$ cat src/rtl/online_div_ctrl_v3_if.sv
`default_nettype none
// ============================================================================
// Module      : online_div_ctrl_v3_if
// Description : Control/stream bundle of the online divider sequencer.
//               Macro OLDIV_CTRL_ABORT_EN adds the abort/aborted pair.
// Revision    : 1.0 - initial release
// ============================================================================
interface online_div_ctrl_v3_if #(
    parameter int ADDR_WIDTH = 7,
    parameter int CNT_WIDTH  = 11,
    parameter int DIGIT_W    = 2
);
    logic                  start;
    logic [ADDR_WIDTH-1:0] num_iter;
    logic                  in_valid;
    logic [DIGIT_W-1:0]    x_in;
    logic [DIGIT_W-1:0]    y_in;
    logic                  in_ready;
    logic [DIGIT_W-1:0]    x_value;
    logic [DIGIT_W-1:0]    y_value;
    logic                  enable;
    logic                  add_enable;
    logic                  res_enable;
    logic [CNT_WIDTH-1:0]  counter;
    logic [CNT_WIDTH-1:0]  shift_cnt;
    logic [ADDR_WIDTH-1:0] rest_cycle;
    logic [ADDR_WIDTH-1:0] rd_addr;
    logic                  finish_vec;
    logic                  busy;
    logic                  done;
`ifdef OLDIV_CTRL_ABORT_EN
    logic                  abort;
    logic                  aborted;

    modport master (
        output start, num_iter, in_valid, x_in, y_in, abort,
        input  in_ready, x_value, y_value, enable, add_enable, res_enable,
               counter, shift_cnt, rest_cycle, rd_addr, finish_vec, busy, done,
               aborted
    );

    modport slave (
        input  start, num_iter, in_valid, x_in, y_in, abort,
        output in_ready, x_value, y_value, enable, add_enable, res_enable,
               counter, shift_cnt, rest_cycle, rd_addr, finish_vec, busy, done,
               aborted
    );
`else
    modport master (
        output start, num_iter, in_valid, x_in, y_in,
        input  in_ready, x_value, y_value, enable, add_enable, res_enable,
               counter, shift_cnt, rest_cycle, rd_addr, finish_vec, busy, done
    );

    modport slave (
        input  start, num_iter, in_valid, x_in, y_in,
        output in_ready, x_value, y_value, enable, add_enable, res_enable,
               counter, shift_cnt, rest_cycle, rd_addr, finish_vec, busy, done
    );
`endif
endinterface
`default_nettype wire

$ cat src/rtl/online_div_ctrl_v3.sv
`default_nettype none
// ============================================================================
// Module      : online_div_ctrl_v3
// Description : Online divider sequencer: LOAD priming, then one COMP plus k
//               REST replay cycles per iteration k. Optional OLDIV_CTRL_ABORT_EN.
// Revision    : 1.0 - initial release
// ============================================================================
module online_div_ctrl_v3 #(
    parameter int UNROLL       = 64,
    parameter int ONLINE_DELAY = 2,
    parameter int ADDR_WIDTH   = 7,
    parameter int CNT_WIDTH    = 11,
    parameter int DIGIT_W      = 2
) (
    input  logic                 clk,
    input  logic                 asyn_reset_n,
    online_div_ctrl_v3_if.slave  bus
);

    typedef enum logic [2:0] {
        S_IDLE = 3'd0,
        S_LOAD = 3'd1,
        S_COMP = 3'd2,
        S_REST = 3'd3,
        S_DONE = 3'd4
    } state_t;

    localparam logic [CNT_WIDTH-1:0]  c_load_len  = CNT_WIDTH'(UNROLL + ONLINE_DELAY);
    localparam logic [CNT_WIDTH-1:0]  c_load_last = CNT_WIDTH'(UNROLL + ONLINE_DELAY - 1);
    localparam logic [CNT_WIDTH-1:0]  c_comp_last = CNT_WIDTH'(UNROLL - 1);
    localparam logic [CNT_WIDTH-1:0]  c_cnt_one   = CNT_WIDTH'(1);
    localparam logic [ADDR_WIDTH-1:0] c_addr_one  = ADDR_WIDTH'(1);
    localparam logic [ADDR_WIDTH-1:0] c_accum_max = {ADDR_WIDTH{1'b1}};

    state_t                r_state;
    state_t                w_state_nxt;
    logic [CNT_WIDTH-1:0]  r_counter,    w_counter_nxt;
    logic [ADDR_WIDTH-1:0] r_accum,      w_accum_nxt;
    logic [ADDR_WIDTH-1:0] r_rest_cycle, w_rest_cycle_nxt;
    logic [ADDR_WIDTH-1:0] r_iter_cnt,   w_iter_cnt_nxt;
    logic [ADDR_WIDTH-1:0] r_num_iter_q, w_num_iter_q_nxt;
    logic [DIGIT_W-1:0]    r_x_value,    w_x_value_nxt;
    logic [DIGIT_W-1:0]    r_y_value,    w_y_value_nxt;
    logic                  r_finish_vec, w_finish_vec_nxt;
    logic                  r_done,       w_done_nxt;
    logic                  r_aborted,    w_aborted_nxt;

    logic                  w_in_ready;
    logic                  w_enable;
    logic                  w_add_enable;
    logic                  w_res_enable;
    logic [CNT_WIDTH-1:0]  w_shift_cnt;
    logic [ADDR_WIDTH-1:0] w_rd_addr;
    logic                  w_accept;
    logic                  w_abort;

    assign w_accept = w_in_ready && bus.in_valid;

`ifdef OLDIV_CTRL_ABORT_EN
    assign w_abort = bus.abort &&
                     ((r_state == S_LOAD) || (r_state == S_COMP) || (r_state == S_REST));
`else
    assign w_abort = 1'b0;
`endif

    always_comb begin
        w_state_nxt      = r_state;
        w_counter_nxt    = r_counter;
        w_accum_nxt      = r_accum;
        w_rest_cycle_nxt = r_rest_cycle;
        w_iter_cnt_nxt   = r_iter_cnt;
        w_num_iter_q_nxt = r_num_iter_q;
        w_x_value_nxt    = r_x_value;
        w_y_value_nxt    = r_y_value;
        w_finish_vec_nxt = 1'b0;
        w_done_nxt       = 1'b0;
        w_aborted_nxt    = 1'b0;
        w_in_ready       = 1'b0;
        w_enable         = 1'b0;
        w_add_enable     = 1'b0;
        w_res_enable     = 1'b0;
        w_shift_cnt      = '0;
        w_rd_addr        = '0;

        case (r_state)
            S_IDLE: begin
                if (bus.start) begin
                    w_num_iter_q_nxt = bus.num_iter;
                    w_counter_nxt    = '0;
                    w_iter_cnt_nxt   = '0;
                    w_state_nxt      = S_LOAD;
                end
            end
            S_LOAD: begin
                w_in_ready   = 1'b1;
                w_enable     = 1'b1;
                w_res_enable = 1'b1;
                w_shift_cnt  = c_load_len - r_counter;
                w_rd_addr    = r_finish_vec ? c_addr_one : '0;
                if (w_in_ready && bus.in_valid) begin
                    if (r_counter == c_load_last) begin
                        w_finish_vec_nxt = 1'b1;
                        w_counter_nxt    = '0;
                        w_accum_nxt      = c_addr_one;
                        w_state_nxt      = (r_num_iter_q == '0) ? S_DONE : S_COMP;
                    end else begin
                        w_counter_nxt = r_counter + c_cnt_one;
                    end
                end
            end
            S_COMP: begin
                w_in_ready   = 1'b1;
                w_enable     = 1'b1;
                w_add_enable = 1'b1;
                w_res_enable = 1'b1;
                w_shift_cnt  = c_comp_last - r_counter;
                if (w_in_ready && bus.in_valid) begin
                    w_iter_cnt_nxt   = r_iter_cnt + c_addr_one;
                    w_rest_cycle_nxt = r_accum;
                    w_state_nxt      = S_REST;
                    if (r_counter == c_comp_last) begin
                        w_counter_nxt    = '0;
                        w_finish_vec_nxt = 1'b1;
                    end else begin
                        w_counter_nxt = r_counter + c_cnt_one;
                    end
                end
            end
            S_REST: begin
                // Replays stored residuals newest-first; the adder fires on the oldest.
                w_res_enable     = 1'b1;
                w_shift_cnt      = c_comp_last - r_counter;
                w_rd_addr        = r_rest_cycle - c_addr_one;
                w_add_enable     = (r_rest_cycle == c_addr_one);
                w_rest_cycle_nxt = r_rest_cycle - c_addr_one;
                if (r_rest_cycle == c_addr_one) begin
                    if (r_iter_cnt == r_num_iter_q) begin
                        w_state_nxt = S_DONE;
                    end else begin
                        w_accum_nxt = (r_accum == c_accum_max) ? r_accum : r_accum + c_addr_one;
                        w_state_nxt = S_COMP;
                    end
                end
            end
            S_DONE: begin
                w_state_nxt = S_IDLE;
            end
            default: begin
                w_state_nxt = S_IDLE;
            end
        endcase

        if (w_accept && !w_abort) begin
            w_x_value_nxt = bus.x_in;
            w_y_value_nxt = bus.y_in;
        end

        if (w_abort) begin
            w_state_nxt      = S_IDLE;
            w_counter_nxt    = '0;
            w_accum_nxt      = '0;
            w_rest_cycle_nxt = '0;
            w_iter_cnt_nxt   = '0;
            w_finish_vec_nxt = 1'b0;
            w_aborted_nxt    = 1'b1;
        end

        w_done_nxt = (w_state_nxt == S_DONE);
    end

    always_ff @(posedge clk or negedge asyn_reset_n) begin
        if (!asyn_reset_n) begin
            r_state <= S_IDLE;
        end else begin
            r_state <= w_state_nxt;
        end
    end

    always_ff @(posedge clk or negedge asyn_reset_n) begin
        if (!asyn_reset_n) begin
            r_counter    <= '0;
            r_accum      <= '0;
            r_rest_cycle <= '0;
            r_iter_cnt   <= '0;
            r_num_iter_q <= '0;
            r_x_value    <= '0;
            r_y_value    <= '0;
            r_finish_vec <= 1'b0;
            r_done       <= 1'b0;
            r_aborted    <= 1'b0;
        end else begin
            r_counter    <= w_counter_nxt;
            r_accum      <= w_accum_nxt;
            r_rest_cycle <= w_rest_cycle_nxt;
            r_iter_cnt   <= w_iter_cnt_nxt;
            r_num_iter_q <= w_num_iter_q_nxt;
            r_x_value    <= w_x_value_nxt;
            r_y_value    <= w_y_value_nxt;
            r_finish_vec <= w_finish_vec_nxt;
            r_done       <= w_done_nxt;
            r_aborted    <= w_aborted_nxt;
        end
    end

    assign bus.in_ready   = w_in_ready;
    assign bus.enable     = w_enable;
    assign bus.add_enable = w_add_enable;
    assign bus.res_enable = w_res_enable;
    assign bus.shift_cnt  = w_shift_cnt;
    assign bus.rd_addr    = w_rd_addr;
    assign bus.counter    = r_counter;
    assign bus.rest_cycle = r_rest_cycle;
    assign bus.x_value    = r_x_value;
    assign bus.y_value    = r_y_value;
    assign bus.finish_vec = r_finish_vec;
    assign bus.done       = r_done;
    assign bus.busy       = (r_state != S_IDLE);

`ifdef OLDIV_CTRL_ABORT_EN
    assign bus.aborted = r_aborted;
`else
    logic w_unused_aborted;
    assign w_unused_aborted = r_aborted;
`endif

endmodule
`default_nettype wire

$ cat src/flat_wrapper.sv
// flat-port wrapper written by rule: the top's interface ports become plain ports
module online_div_ctrl_v3_flat 
#(
    parameter int UNROLL       = 64,
    parameter int ONLINE_DELAY = 2,
    parameter int ADDR_WIDTH   = 7,
    parameter int CNT_WIDTH    = 11,
    parameter int DIGIT_W      = 2
)
  (clk, asyn_reset_n, bus_start, bus_num_iter, bus_in_valid, bus_x_in, bus_y_in, bus_in_ready, bus_x_value, bus_y_value, bus_enable, bus_add_enable, bus_res_enable, bus_counter, bus_shift_cnt, bus_rest_cycle, bus_rd_addr, bus_finish_vec, bus_busy, bus_done);
  online_div_ctrl_v3_if #(.ADDR_WIDTH(ADDR_WIDTH), .CNT_WIDTH(CNT_WIDTH), .DIGIT_W(DIGIT_W)) bus_i ();
  input  logic clk;
  input  logic asyn_reset_n;
  input wire logic [$bits(bus_i.start)-1:0] bus_start;
  input wire logic [$bits(bus_i.num_iter)-1:0] bus_num_iter;
  input wire logic [$bits(bus_i.in_valid)-1:0] bus_in_valid;
  input wire logic [$bits(bus_i.x_in)-1:0] bus_x_in;
  input wire logic [$bits(bus_i.y_in)-1:0] bus_y_in;
  output wire logic [$bits(bus_i.in_ready)-1:0] bus_in_ready;
  output wire logic [$bits(bus_i.x_value)-1:0] bus_x_value;
  output wire logic [$bits(bus_i.y_value)-1:0] bus_y_value;
  output wire logic [$bits(bus_i.enable)-1:0] bus_enable;
  output wire logic [$bits(bus_i.add_enable)-1:0] bus_add_enable;
  output wire logic [$bits(bus_i.res_enable)-1:0] bus_res_enable;
  output wire logic [$bits(bus_i.counter)-1:0] bus_counter;
  output wire logic [$bits(bus_i.shift_cnt)-1:0] bus_shift_cnt;
  output wire logic [$bits(bus_i.rest_cycle)-1:0] bus_rest_cycle;
  output wire logic [$bits(bus_i.rd_addr)-1:0] bus_rd_addr;
  output wire logic [$bits(bus_i.finish_vec)-1:0] bus_finish_vec;
  output wire logic [$bits(bus_i.busy)-1:0] bus_busy;
  output wire logic [$bits(bus_i.done)-1:0] bus_done;
  assign bus_i.start = bus_start;
  assign bus_i.num_iter = bus_num_iter;
  assign bus_i.in_valid = bus_in_valid;
  assign bus_i.x_in = bus_x_in;
  assign bus_i.y_in = bus_y_in;
  assign bus_in_ready = bus_i.in_ready;
  assign bus_x_value = bus_i.x_value;
  assign bus_y_value = bus_i.y_value;
  assign bus_enable = bus_i.enable;
  assign bus_add_enable = bus_i.add_enable;
  assign bus_res_enable = bus_i.res_enable;
  assign bus_counter = bus_i.counter;
  assign bus_shift_cnt = bus_i.shift_cnt;
  assign bus_rest_cycle = bus_i.rest_cycle;
  assign bus_rd_addr = bus_i.rd_addr;
  assign bus_finish_vec = bus_i.finish_vec;
  assign bus_busy = bus_i.busy;
  assign bus_done = bus_i.done;
  online_div_ctrl_v3 #(.UNROLL(UNROLL), .ONLINE_DELAY(ONLINE_DELAY), .ADDR_WIDTH(ADDR_WIDTH), .CNT_WIDTH(CNT_WIDTH), .DIGIT_W(DIGIT_W)) u_core (.clk(clk), .asyn_reset_n(asyn_reset_n), .bus(bus_i));
endmodule
$ cat config.mk
export PLATFORM = asap7
export DESIGN_NAME = online_div_ctrl_v3_flat
export DESIGN_NICKNAME = d
export VERILOG_FILES = /design/src/rtl/online_div_ctrl_v3_if.sv /design/src/rtl/online_div_ctrl_v3.sv /design/src/flat_wrapper.sv
export SDC_FILE = /design/constraint.sdc
export NUM_CORES = 1
export LEC_CHECK = 0
export ABC_AREA = 0
export BUFFER_PORTS_ARGS = -buffer_cell BUFx2_ASAP7_75t_R
export CAP_MARGIN = 5
export CORE_MARGIN = 2
export CORE_UTILIZATION = 49
export CORNER = WC
export DETAILED_ROUTE_END_ITERATION = 16
export GPL_TIMING_DRIVEN = 0
export PLACE_DENSITY_LB_ADDON = 0.12
export SYNTH_ARGS = -nofsm -noshare
export SYNTH_HDL_FRONTEND = slang
export SYNTH_SLANG_ARGS = --single-unit
export TNS_END_PERCENT = 1
$ cat constraint.sdc
# times in ps, capacitances in fF
create_clock -name clk -period 1213 [get_ports clk]
set_input_delay 242.6 -clock clk [delete_from_list [all_inputs] [get_ports clk]]
set_output_delay 242.6 -clock clk [all_outputs]
set_load 1 [all_outputs]
## Word level (Yosys, flattened, before mapping)

Index checks and enable logic that the tools add are counted.

| operators by class | value |
|---|---|
| equal/unequal tests | 16 |
| reduce and logical (&&, ||, !) cells | 16 |
| $add $sub $neg | 6 |
| multiplexer cells | 36 |

Operators with widths:

| kind | number |
|---|---|
| 7-bit two-way mux | 8 |
| 7-bit case mux with 2 select lines | 4 |
| 11-bit two-way mux | 5 |
| 11-bit case mux with 3 select lines | 1 |
| 11-bit case mux with 2 select lines | 1 |
| 3-bit two-way mux | 7 |
| 7-bit by 1-bit adder with 7-bit output (second input constant) | 2 |
| 3-bit case mux with 4 select lines | 1 |
| 11-bit by 1-bit adder with 11-bit output (second input constant) | 1 |
| 11-bit by 6-bit == test with 1-bit output (second input constant) | 1 |
| 11-bit by 7-bit == test with 1-bit output (second input constant) | 1 |
| 6-bit by 11-bit subtractor with 11-bit output (first input constant) | 1 |
| 7-bit by 11-bit subtractor with 11-bit output (first input constant) | 1 |
| 2-bit != test (second input constant) | 5 |
| 7-bit by 1-bit == test with 1-bit output (second input constant) | 1 |
| 7-bit == test | 1 |
| 7-bit == test (second input constant) | 1 |
| 7-bit logical NOT | 1 |
| 1-bit two-way mux | 7 |
| 7-bit by 1-bit subtractor with 7-bit output (second input constant) | 1 |
| 3-bit by 2-bit == test with 1-bit output (second input constant) | 2 |
| 6-bit AND reduction | 1 |
| 2-bit nonzero test | 3 |
| 3-bit nonzero test | 2 |
| 11 further kinds | 15 |

| storage, ports and cells | value |
|---|---|
| bits in registers | 48 |

## Logic depth before layout (Yosys ltp)

Gate-level depths: netlist of run 1.

| depth | value |
|---|---|
| word-level depth | 6 |
| depth in mapped cells | 8 |

## Worst setup path before layout of run 1

No wires, ideal clock.

| path | value |
|---|---|
| path type | reg2out |
| start | register u_core.r_counter[0] (netlist: u_core.bus.counter[0]) |
| end | output bus_shift_cnt[10] |
| buffers on the path | 1 |
| cell stages (with the launch flop) | 7 |
| arrival | 379.6 ps |
| data required time | 970.4 ps |
| setup slack | 590.8 ps |
| path through | DFFASRHQNx1 -> BUFx2 -> OA211x2 -> AND5x1 -> OA211x2 -> XNOR2x2 -> AO21x1 |

| between the ends | value |
|---|---|
| word-level cells in the longest chain between the ends | 2 |
| elaborated cells between the ends (all ways) | 3 |

RTL lines:

| what | RTL line | text |
|---|---|---|
| from (decl) | online_div_ctrl_v3.sv:37 | `logic [CNT_WIDTH-1:0] r_counter, w_counter_nxt;` |
| from (signal assigned) | online_div_ctrl_v3.sv:192 | `r_counter <= w_counter_nxt;` |
| 7-bit by 11-bit subtractor with 11-bit output / 6-bit by 11-bit subtractor with 11-bit output (equally long branches) | online_div_ctrl_v3.sv:98, online_div_ctrl_v3.sv:116, online_div_ctrl_v3.sv:132 |  |
| 11-bit case mux with 2 select lines (*) | online_div_ctrl_v3.sv:85 | `case (r_state)` |
| to (decl) | flat_wrapper.sv:26 | `output wire logic [$bits(bus_i.shift_cnt)-1:0] bus_shift_cnt;` |

Mark *: on every way between the ends. The rest lies on a longest branch, timed or not.

## Worst setup path in the final report of run 1

| path | value |
|---|---|
| start | register u_core.r_state[0] |
| end | output bus_shift_cnt[5] |

| between the ends | value |
|---|---|
| word-level cells in the longest chain between the ends | 3 |
| elaborated cells between the ends (all ways) | 5 |

RTL lines:

| what | RTL line | text |
|---|---|---|
| from (decl) | online_div_ctrl_v3.sv:35 | `state_t r_state;` |
| from (signal assigned) | online_div_ctrl_v3.sv:175 | `r_state <= w_state_nxt;` |
| 3-bit by 2-bit == test with 1-bit output | online_div_ctrl_v3.sv:85 |  |
| 2-bit OR reduction (no line) | n/a |  |
| 11-bit case mux with 2 select lines (*) | online_div_ctrl_v3.sv:85 |  |

Marks and branches as above.

==> impl_results.md, run 1 <==
* Status: finished clean
* CP endpoint kind: output pin
* Average via count per standard cell at 6.74
* Global placer's final weighted congestion at 0.580
* Post-DP Area at 57.4 µm²
* Die area at 194 µm²
* Syn Std Cell Area at 48.5 µm²
* Seq cells post-synth at 47
* Detailed Route Iter0 Violations at 53
* Design area at 58.1 µm²
* Cell variety after synth at 37
* Clock Skew at 11.1 ps
* Post-Synthesis Cells at 367
* PostCTS Resize Cnt at 0
* Total Power at 0.175 mW
* Overall Global Routing Usage at 0.0637
* Postcts setup bufs at 0
* WL final at 1030 µm
* Total grt overflow at 0
* Worst Tran Pin Value at 121 ps
* RSZ-0062 raised after global routing: false
* P_int at 0.107 mW
* Max Fanout on Critical Path at 10
* Post-synth top area share at 0.368
* Ys Warns at 1
* P_leak at 693 nW
* TritonCTS Buffers at 5
* CTS tree: done
* CP Data Required Time at 970 ps
* Diodes inserted at 0
* Peak Freq at 1280 MHz
* Maximum VDD drop at 1400 µV
* Main synth FF type: DFFASRHQNx1
* Site Rows at 36
* Share of the yosys chip area belonging to registers at 0.368
* Most frequent cell after synthesis: DFFASRHQNx1
* DRT antenna net count at 0
* Min-delay worst type: reg -> reg
* Drt wl/cell at 1.86 µm
* Min Clock Period, post-route at 778 ps
* Share of power burned in combinational logic at 0.582
* Clock share of power at 0.099
* Pre-antenna DRT Iters at 4
* WP data arrival at 536 ps
* IO Pins at 62
* PwrDens at 3020 nW/µm²
* # hold bufs at CTS at 0
* Post-DP HPWL at 823 µm
* Placed cells at 548
* Synth area leaders: DFFASRHQNx1, AO21x1, XNOR2x2
* Final setup violating endpoints at 0
* Drc violations at 0
* Global-route wire length before repair at 1670 µm
* Seq pwr share at 0.320
* P&R area growth vs syn at 19.9%
* Die H at 13.9 µm
* Vias in the first global route at 3,442
* Reg area at 17.8 µm²
* Starting Density at 0.505
* Largest net degree at the start of global routing at 22
* Syn_area_per_cell at 0.132 µm²
* CP startpoint kind: flop
* Fillers at 563
* Post-Route Setup TNS at 0 ps
* Period utilization at 0.642
* CTS Buffer Depth at 2
* Async S/R FF share, synth at 1.00
* Switching Share at 0.384
* Rel. slew slack at 0.621
* Die width at 13.9 µm
* Max-cap violations at 0
* CTS clock-pin slew for the worst setup and hold paths at 72 ps
* NetSw at 0.0672 mW
* H-tree levels at 2
* WS Path Type: reg -> out
* Slew Limit Fails at 0
* Final nets at 498
* CTS root buf: BUFx2
* Commonest cells post-synth: DFFASRHQNx1, INVx1, AO21x1
* Multi-input logic area at 26.1 µm²
* Final Hold Viols at 0
* Vias at 3,747
* Buffers on Ports at 61
* Clock Sinks at 47
* Layout Cells excl Fill at 556
* Cell taking the most area after synthesis: DFFASRHQNx1
* Clock Latency Late Sink at 88 ps
* Share of layout cells above drive strength 1 at 0.397
* Core Area at 96.1 µm²
-- power by group through the flow --
| stage | sequential (mW) | combinational [mW] | clock (mW) |
|---|---|---|---|
| after floorplan | 0.0556 | 0.0809 | 0 |
| after global placement | 0.0569 | 0.101 | 0 |
| after detailed placement | 0.0571 | 0.103 | 0 |
| after CTS | 0.0561 | 0.103 | 0.0177 |
| after global routing | 0.0570 | 0.108 | 0.0187 |
| final | 0.0560 | 0.102 | 0.0173 |
-- worst max-delay path, stage by stage (launching register included) --
cell and delay [ps]:
DFFASRHQNx1 123, INVx1 65, AND3x1 89, BUFx2 68, AND3x1 45, OA21x2 31, BUFx2 27
-- final timing paths --
check / startpoint / to / slack (ps) / cells past startpoint
min in group asynchronous: asyn_reset_n / u_core.bus.counter[9] / 155 / 1
worst min-delay path: u_core.r_iter_cnt[0] / u_core.r_iter_cnt[0] / 90 / 1
max in group asynchronous: asyn_reset_n / u_core.r_iter_cnt[1] / 955 / 2
worst max register to register: u_core.bus.counter[3] / u_core.bus.counter[9] / 701 / 6
worst max-delay path: u_core.r_state[0] / bus_shift_cnt[5] / 435 / 6
worst min register to register: u_core.r_iter_cnt[0] / u_core.r_iter_cnt[0] / 90 / 1
-- kinds of logic after synthesis --
group                     count (synthesis)  synth area share
and+or+nand+nor                         133             0.257
AOI/OAI and AO/OA                        98             0.223
buffers and inverters                    70            0.0921
DFF                                      47             0.368
xor gates and xnor gates                 18            0.0596
other                                     1          0.000903
-- placed cells by master, fill, tap and decap left out, types with 2 or more instances in the layout --
cell type / instances
OA211x2: 10
BUFx6f: 7
NAND3x1: 3
OR3x1: 20
OR2x2: 9
AO21x1: 35
OR5x1: 2
AO32x1: 4
AND4x1: 8
AOI21x1: 5
OAI21x1: 9
DFFASRHQNx1: 47
OR4x2: 2
AND2x2: 14
OA21x2: 24
AO221x1: 2
NAND2x1: 11
AND3x1: 21
OA31x2: 6
INVx1: 37
XNOR2x2: 16
TIEHIx1: 47
XOR2x2: 2
OR4x1: 8
BUFx2: 91
NOR2x1: 29
-- metrics by stage --
step	utilization	setup WS, ps	hold slack, ps
3_3_place_gp	0.594	541	95.1
6_report	0.605	435	90.5
5_1_grt	0.605	406	94.1
3_5_place_dp	0.598	546	93.6
4_1_cts	0.605	431	90.8
2_1_floorplan	-	591	89.2
-- layer usage --
layer	up-vias	GRT usage	part of all wire	wire length [µm]
M1	1441	-	-	-
M2	2024	0.149	0.39	407
M3	242	0.124	0.47	483
M4	40	0.0239	0.11	113
M5	0	0.0134	0.027	28
M6	0	0	0	0
M7	-	0	0	0
-- flip-flops by register name (all words and copies together), names as in the netlist --
| signal | cells |
|---|---|
| u_core.r_accum | 7 |
| u_core.bus.x_value | 2 |
| u_core.bus.y_value | 2 |
| u_core.bus.counter | 11 |
| u_core.bus.rest_cycle | 7 |
| u_core.r_num_iter_q | 7 |
| u_core.r_state | 2 |
| u_core.bus.done | 1 |
| u_core.bus.finish_vec | 1 |
| u_core.r_iter_cnt | 7 |
-- area by class of cell --
type / count / area share
multi-input cells: 249 / 0.450
flip-flops and latches: 47 / 0.307
repair buffers: 63 / 0.0836
plain buffers: 32 / 0.0479
well taps: 72 / 0.0361
tie cells: 47 / 0.0354
inverters: 38 / 0.0289
clock buffers: 5 / 0.00628
clock inverters: 3 / 0.00502
No activity file was read; power rests on OpenSTA's default activity.
==> inputs of run 2 (changes only) <==
==> constraint.sdc (replaced) <==
# times in ps, capacitances in fF
create_clock -name clk -period 670 [get_ports clk]
set_input_delay 134 -clock clk [delete_from_list [all_inputs] [get_ports clk]]
set_output_delay 134 -clock clk [all_outputs]
set_load 1 [all_outputs]
==> impl_results.md, run 2 (synthesis results as in run 1) <==
* Layout Cells excl Fill at 559
* Drt wl/cell at 1.85 µm
* H-tree levels at 2
* Global placer's final weighted congestion at 0.580
* Reg2reg path depth at 7
* DRT antenna net count at 0
* Max-cap violations at 0
* Status: finished clean
* Site Rows at 36
* Worst Tran Pin Value at 121 ps
* Worst R2R Start: u_core.bus.counter[4]
* P&R area growth vs syn at 20.8%
* Average via count per standard cell at 6.71
* Largest net degree at the start of global routing at 22
* WP data arrival at 512 ps
* Final Hold Viols at 0
* Commonest cells after routing, fill and taps aside: BUFx2, DFFASRHQNx1, TIEHIx1, INVx1, AO21x1
* CTS root buf: BUFx2
* CP endpoint kind: output pin
* Die H at 13.9 µm
* IO Pins at 62
* Diodes inserted at 0
* Max Fanout on Critical Path at 9
* Drc violations at 0
* Clock share of power at 0.099
* Switching Share at 0.385
* Min Clock Period, post-route at 646 ps
* WL final at 1040 µm
* Max reg flops at 11
* Global-route wire length before repair at 1670 µm
* CP Data Required Time at 536 ps
* Overall Global Routing Usage at 0.0637
* Total grt overflow at 0
* CTS Buffer Depth at 2
* Clock Sinks at 47
* Clock Skew at 11.1 ps
* Period utilization at 0.964
* Flop-to-flop setup slack at 162 ps
* CTS clock-pin slew for the worst setup and hold paths at 73 ps
* FF-to-FF End: u_core.bus.counter[9]
* WS Path Type: reg -> out
* P_int at 0.196 mW
* Rel. slew slack at 0.622
* Vias at 3,752
* TritonCTS Buffers at 5
* Pre-antenna DRT Iters at 4
* Clock Latency Late Sink at 88 ps
* Die area at 194 µm²
* Post-DP HPWL at 823 µm
* Vias in the first global route at 3,442
* Commonest non-fill, non-tap cell in the layout: BUFx2
* Buffers on Ports at 61
* Detailed Route Iter0 Violations at 56
* Die width at 13.9 µm
* CP startpoint kind: flop
* P_leak at 699 nW
* Maximum VDD drop at 2540 µV
* Final setup violating endpoints at 0
* CTS tree: done
* Share of power burned in combinational logic at 0.586
* Post-Route Setup TNS at 0 ps
* NetSw at 0.123 mW
* Min-delay worst type: in -> async
* Peak Freq at 1550 MHz
* Starting Density at 0.505
* Final nets at 501
* Layout Utilization at 0.609
* Slew Limit Fails at 0
* PwrDens at 5470 nW/µm²
* Seq pwr share at 0.315
* RSZ-0062 raised after global routing: false
* Placed cells at 548
* Share of layout cells above drive strength 1 at 0.405
* Core Area at 96.1 µm²
## run 2: how the worst max path moves through the flow
stage	cells past startpoint	slack [ps]	startpoint	endpoint
global route	7	6	u_core.bus.counter[6]	bus_shift_cnt[10]
finish	7	24	u_core.bus.counter[6]	bus_shift_cnt[10]
floorplan	6	156	u_core.bus.counter[0]	bus_shift_cnt[10]
global placement	6	107	u_core.r_state[0]	bus_rd_addr[0]
CTS	7	1	u_core.bus.counter[0]	bus_shift_cnt[10]
detailed placement	6	111	u_core.r_state[0]	bus_shift_cnt[5]
## run 2: area by class of cell
class	instances	area [µm²]
Clock buffer	5	0.365
Timing Repair Buffer	66	5.07
Tie cell	47	2.06
Tap cell	72	2.10
Inverter	38	1.69
Fill cell	563	37.5
Clock inverter	3	0.292
Buffer	32	2.81
Sequential cell	47	17.8
Multi-Input combinational cell	249	26.3
## run 2: per-layer routing
metal | vias up | GRT usage | wire length, µm
M6 | 0 | 0 | 0
M7 | - | 0 | 0
M1 | 1447 | - | -
M2 | 2050 | 0.149 | 412
M5 | 0 | 0.0134 | 28
M4 | 40 | 0.0239 | 109
M3 | 215 | 0.124 | 485
## run 2: power by group through the flow
stage               logic (mW)  clock network [mW]  registers, mW
floorplan                0.146                   0          0.101
global placement         0.183                   0          0.103
detailed placement       0.185                   0          0.103
CTS                      0.186              0.0320          0.101
global route             0.198              0.0339          0.103
finish                   0.188              0.0316          0.101
## run 2: repair_timing
| item | in CTS | in global routing |
|---|---|---|
| pin swaps | 0 | 2 |
| setup buffers | 0 | 3 |
| hold buffers | 0 | 0 |
| setup endpoints to repair | 2 | 5 |
| cloned | 0 | 0 |
| resized for setup | 1 | 3 |
## run 2: metrics by stage
step / instance area [µm²] / hold slack [ps] / power (mW) / worst slack, ps
finish: 58.5 / 46.2 / 0.320 / 23.8
global route: 58.5 / 44.8 / 0.335 / 6.33
CTS: 58.1 / 46.3 / 0.320 / 1.01
detailed placement: 57.4 / 93.6 / 0.289 / 111
global placement: 57.0 / 95.1 / 0.286 / 107
floorplan: 50.5 / 89.2 / 0.247 / 156
## run 2: worst max-delay path, stage by stage (launching register included)
cell	delay (ps)
DFFASRHQNx1	99
BUFx2	51
INVx1	42
AND5x2	73
OA211x2	45
XNOR2x2	53
AO21x1	30
BUFx2	31
==> inputs of run 3 (changes only) <==
--- a/config.mk
+++ b/config.mk
@@ -6,7 +6,7 @@
 export NUM_CORES = 1
 export LEC_CHECK = 0
 export ABC_AREA = 0
-export BUFFER_PORTS_ARGS = -buffer_cell BUFx2_ASAP7_75t_R
+export BUFFER_PORTS_ARGS = -buffer_cell BUFx4_ASAP7_75t_R
 export CAP_MARGIN = 5
 export CORE_MARGIN = 2
 export CORE_UTILIZATION = 49
==> impl_results.md, run 3 (synthesis results as in run 1) <==
* Drc violations at 0
* CP endpoint kind: output pin
* WS Path Type: reg -> out
* Global-route wire length before repair at 1680 µm
* Worst Tran Pin Value at 189 ps
* DRT antenna net count at 0
* Setup WS pre-CTS at 102 ps
* Max-cap violations at 0
* CP startpoint kind: flop
* CTS tree: done
* M2 wire length at 410 µm
* RSZ-0062 raised after global routing: false
* Final nets at 498
* Flop-to-flop setup slack at 153 ps
* IO Pins at 62
* Post-DP HPWL at 813 µm
* Pre-antenna DRT Iters at 3
* Min-delay worst type: in -> async
* Slew Limit Fails at 0
* CP peak stage delay at 107 ps
* TritonCTS Buffers at 5
* Total grt overflow at 0
* PwrDens at 5580 nW/µm²
* Detailed Route Iter0 Violations at 100
* Status: finished clean
* Diodes inserted at 0
* Share of layout cells above drive strength 1 at 0.405
* Peak Freq at 1540 MHz
* Max Fanout on Critical Path at 9
* Min Clock Period, post-route at 648 ps
* FF-to-FF End: u_core.bus.counter[9]
* CTS root buf: BUFx2
* Maximum VDD drop at 2420 µV
* Die width at 13.9 µm
* WL final at 1040 µm
* WP data arrival at 514 ps
* Fillers at 563
* Starting Density at 0.505
* Post-Route Setup TNS at 0 ps
* CTS clock-pin slew for the worst setup and hold paths at 73 ps
* Buffers on Ports at 61
* Overall Global Routing Usage at 0.0647
* Rel. slew slack at 0.409
* Cell-by-cell listing of the critical path: BUFx6f > OA211x2 > AND5x2 > AO221x1 > OA211x2 > BUFx2 > BUFx4
* Layout Utilization at 0.623
* Clock Skew at 10.2 ps
* Total Power at 0.334 mW
* Commonest cells after routing, fill and taps aside: BUFx4, DFFASRHQNx1, TIEHIx1, INVx1, AO21x1
* M4 WL post-DR at 110 µm
* Max Used Layer: M5
* Vias at 3,778
* Largest net degree at the start of global routing at 48
* Reg2reg path depth at 7
* Critical-path top delay cell: DFFASRHQNx1
* CTS Buffer Depth at 2
* CP Data Required Time at 536 ps
* Max reg flops at 11
* Final setup violating endpoints at 0
* Die H at 13.9 µm
* P&R area growth vs syn at 23.5%
* Die area at 194 µm²
* Commonest non-fill, non-tap cell in the layout: BUFx4
* Final WS setup at 22.4 ps
* Final Hold Viols at 0
* Average via count per standard cell at 6.79
* Drt wl/cell at 1.88 µm
* Vias in the first global route at 3,311
* Clock Sinks at 47
* M3 wire len at 498 µm
* Worst R2R Start: u_core.bus.counter[3]
* H-tree levels at 2
* Core Area at 96.1 µm²
* Period utilization at 0.967
* P_leak at 766 nW
* Worst hold slack at 56.7 ps
* Cell repeated most along the worst path: OA211x2
* Site Rows at 36
* Clock Latency Late Sink at 87 ps
* Global placer's final weighted congestion at 0.582
[run 3: repair_timing]
item / in CTS / in global routing
gates resized for setup: 3 / 3
endpoints found under the hold margin: 0 / 0
hold buffers: 0 / 0
endpoints found under the setup margin: 7 / 8
pin swaps: 1 / 1
setup buffers: 1 / 1
[run 3: cell type report]
cell class	instances	area, µm²	area share
Clock buffer	5	0.365	0.00609
Timing Repair Buffer	63	6.39	0.107
Clock inverter	3	0.292	0.00487
Buffer	32	2.81	0.0470
Inverter	38	1.71	0.0285
Multi-Input combinational cell	249	26.3	0.440
Sequential cell	47	17.8	0.298
Tap cell	72	2.10	0.0351
Tie cell	47	2.06	0.0343
[run 3: metrics by stage]
step	std cells	instance area, µm²
finish	556	59.9
global route	556	59.9
CTS	555	59.6
detailed placement	546	58.8
global placement	546	58.8
floorplan	413	50.5
[run 3: where the power goes]
part / switching (mW) / total (mW) / internal [mW]
logic: 0.0819 / 0.202 / 0.120
registers: 0.0190 / 0.101 / 0.0816
clock network: 0.0228 / 0.0313 / 0.00849
[run 3: worst max-delay path by stage]
stage / start / end
floorplan: u_core.bus.counter[0] / bus_shift_cnt[10]
global placement: u_core.r_state[0] / bus_rd_addr[0]
detailed placement: u_core.bus.counter[0] / bus_shift_cnt[10]
CTS: u_core.bus.counter[0] / bus_shift_cnt[10]
global route: u_core.bus.counter[2] / bus_shift_cnt[8]
finish: u_core.bus.counter[2] / bus_shift_cnt[8]
[run 3: worst max-delay path: cells and delay by family, from the launching register on]
family          cells  cell delay (ps)
buf+inv             3              108
compound gates      3              156
simple gates        1               54
flops               1              107
[run 3: metal layers]
layer	GRT usage	vias to the layer above
M7	0	-
M6	0	0
M5	0.0141	0
M4	0.0251	33
M3	0.123	230
M2	0.154	2074
M1	-	1441
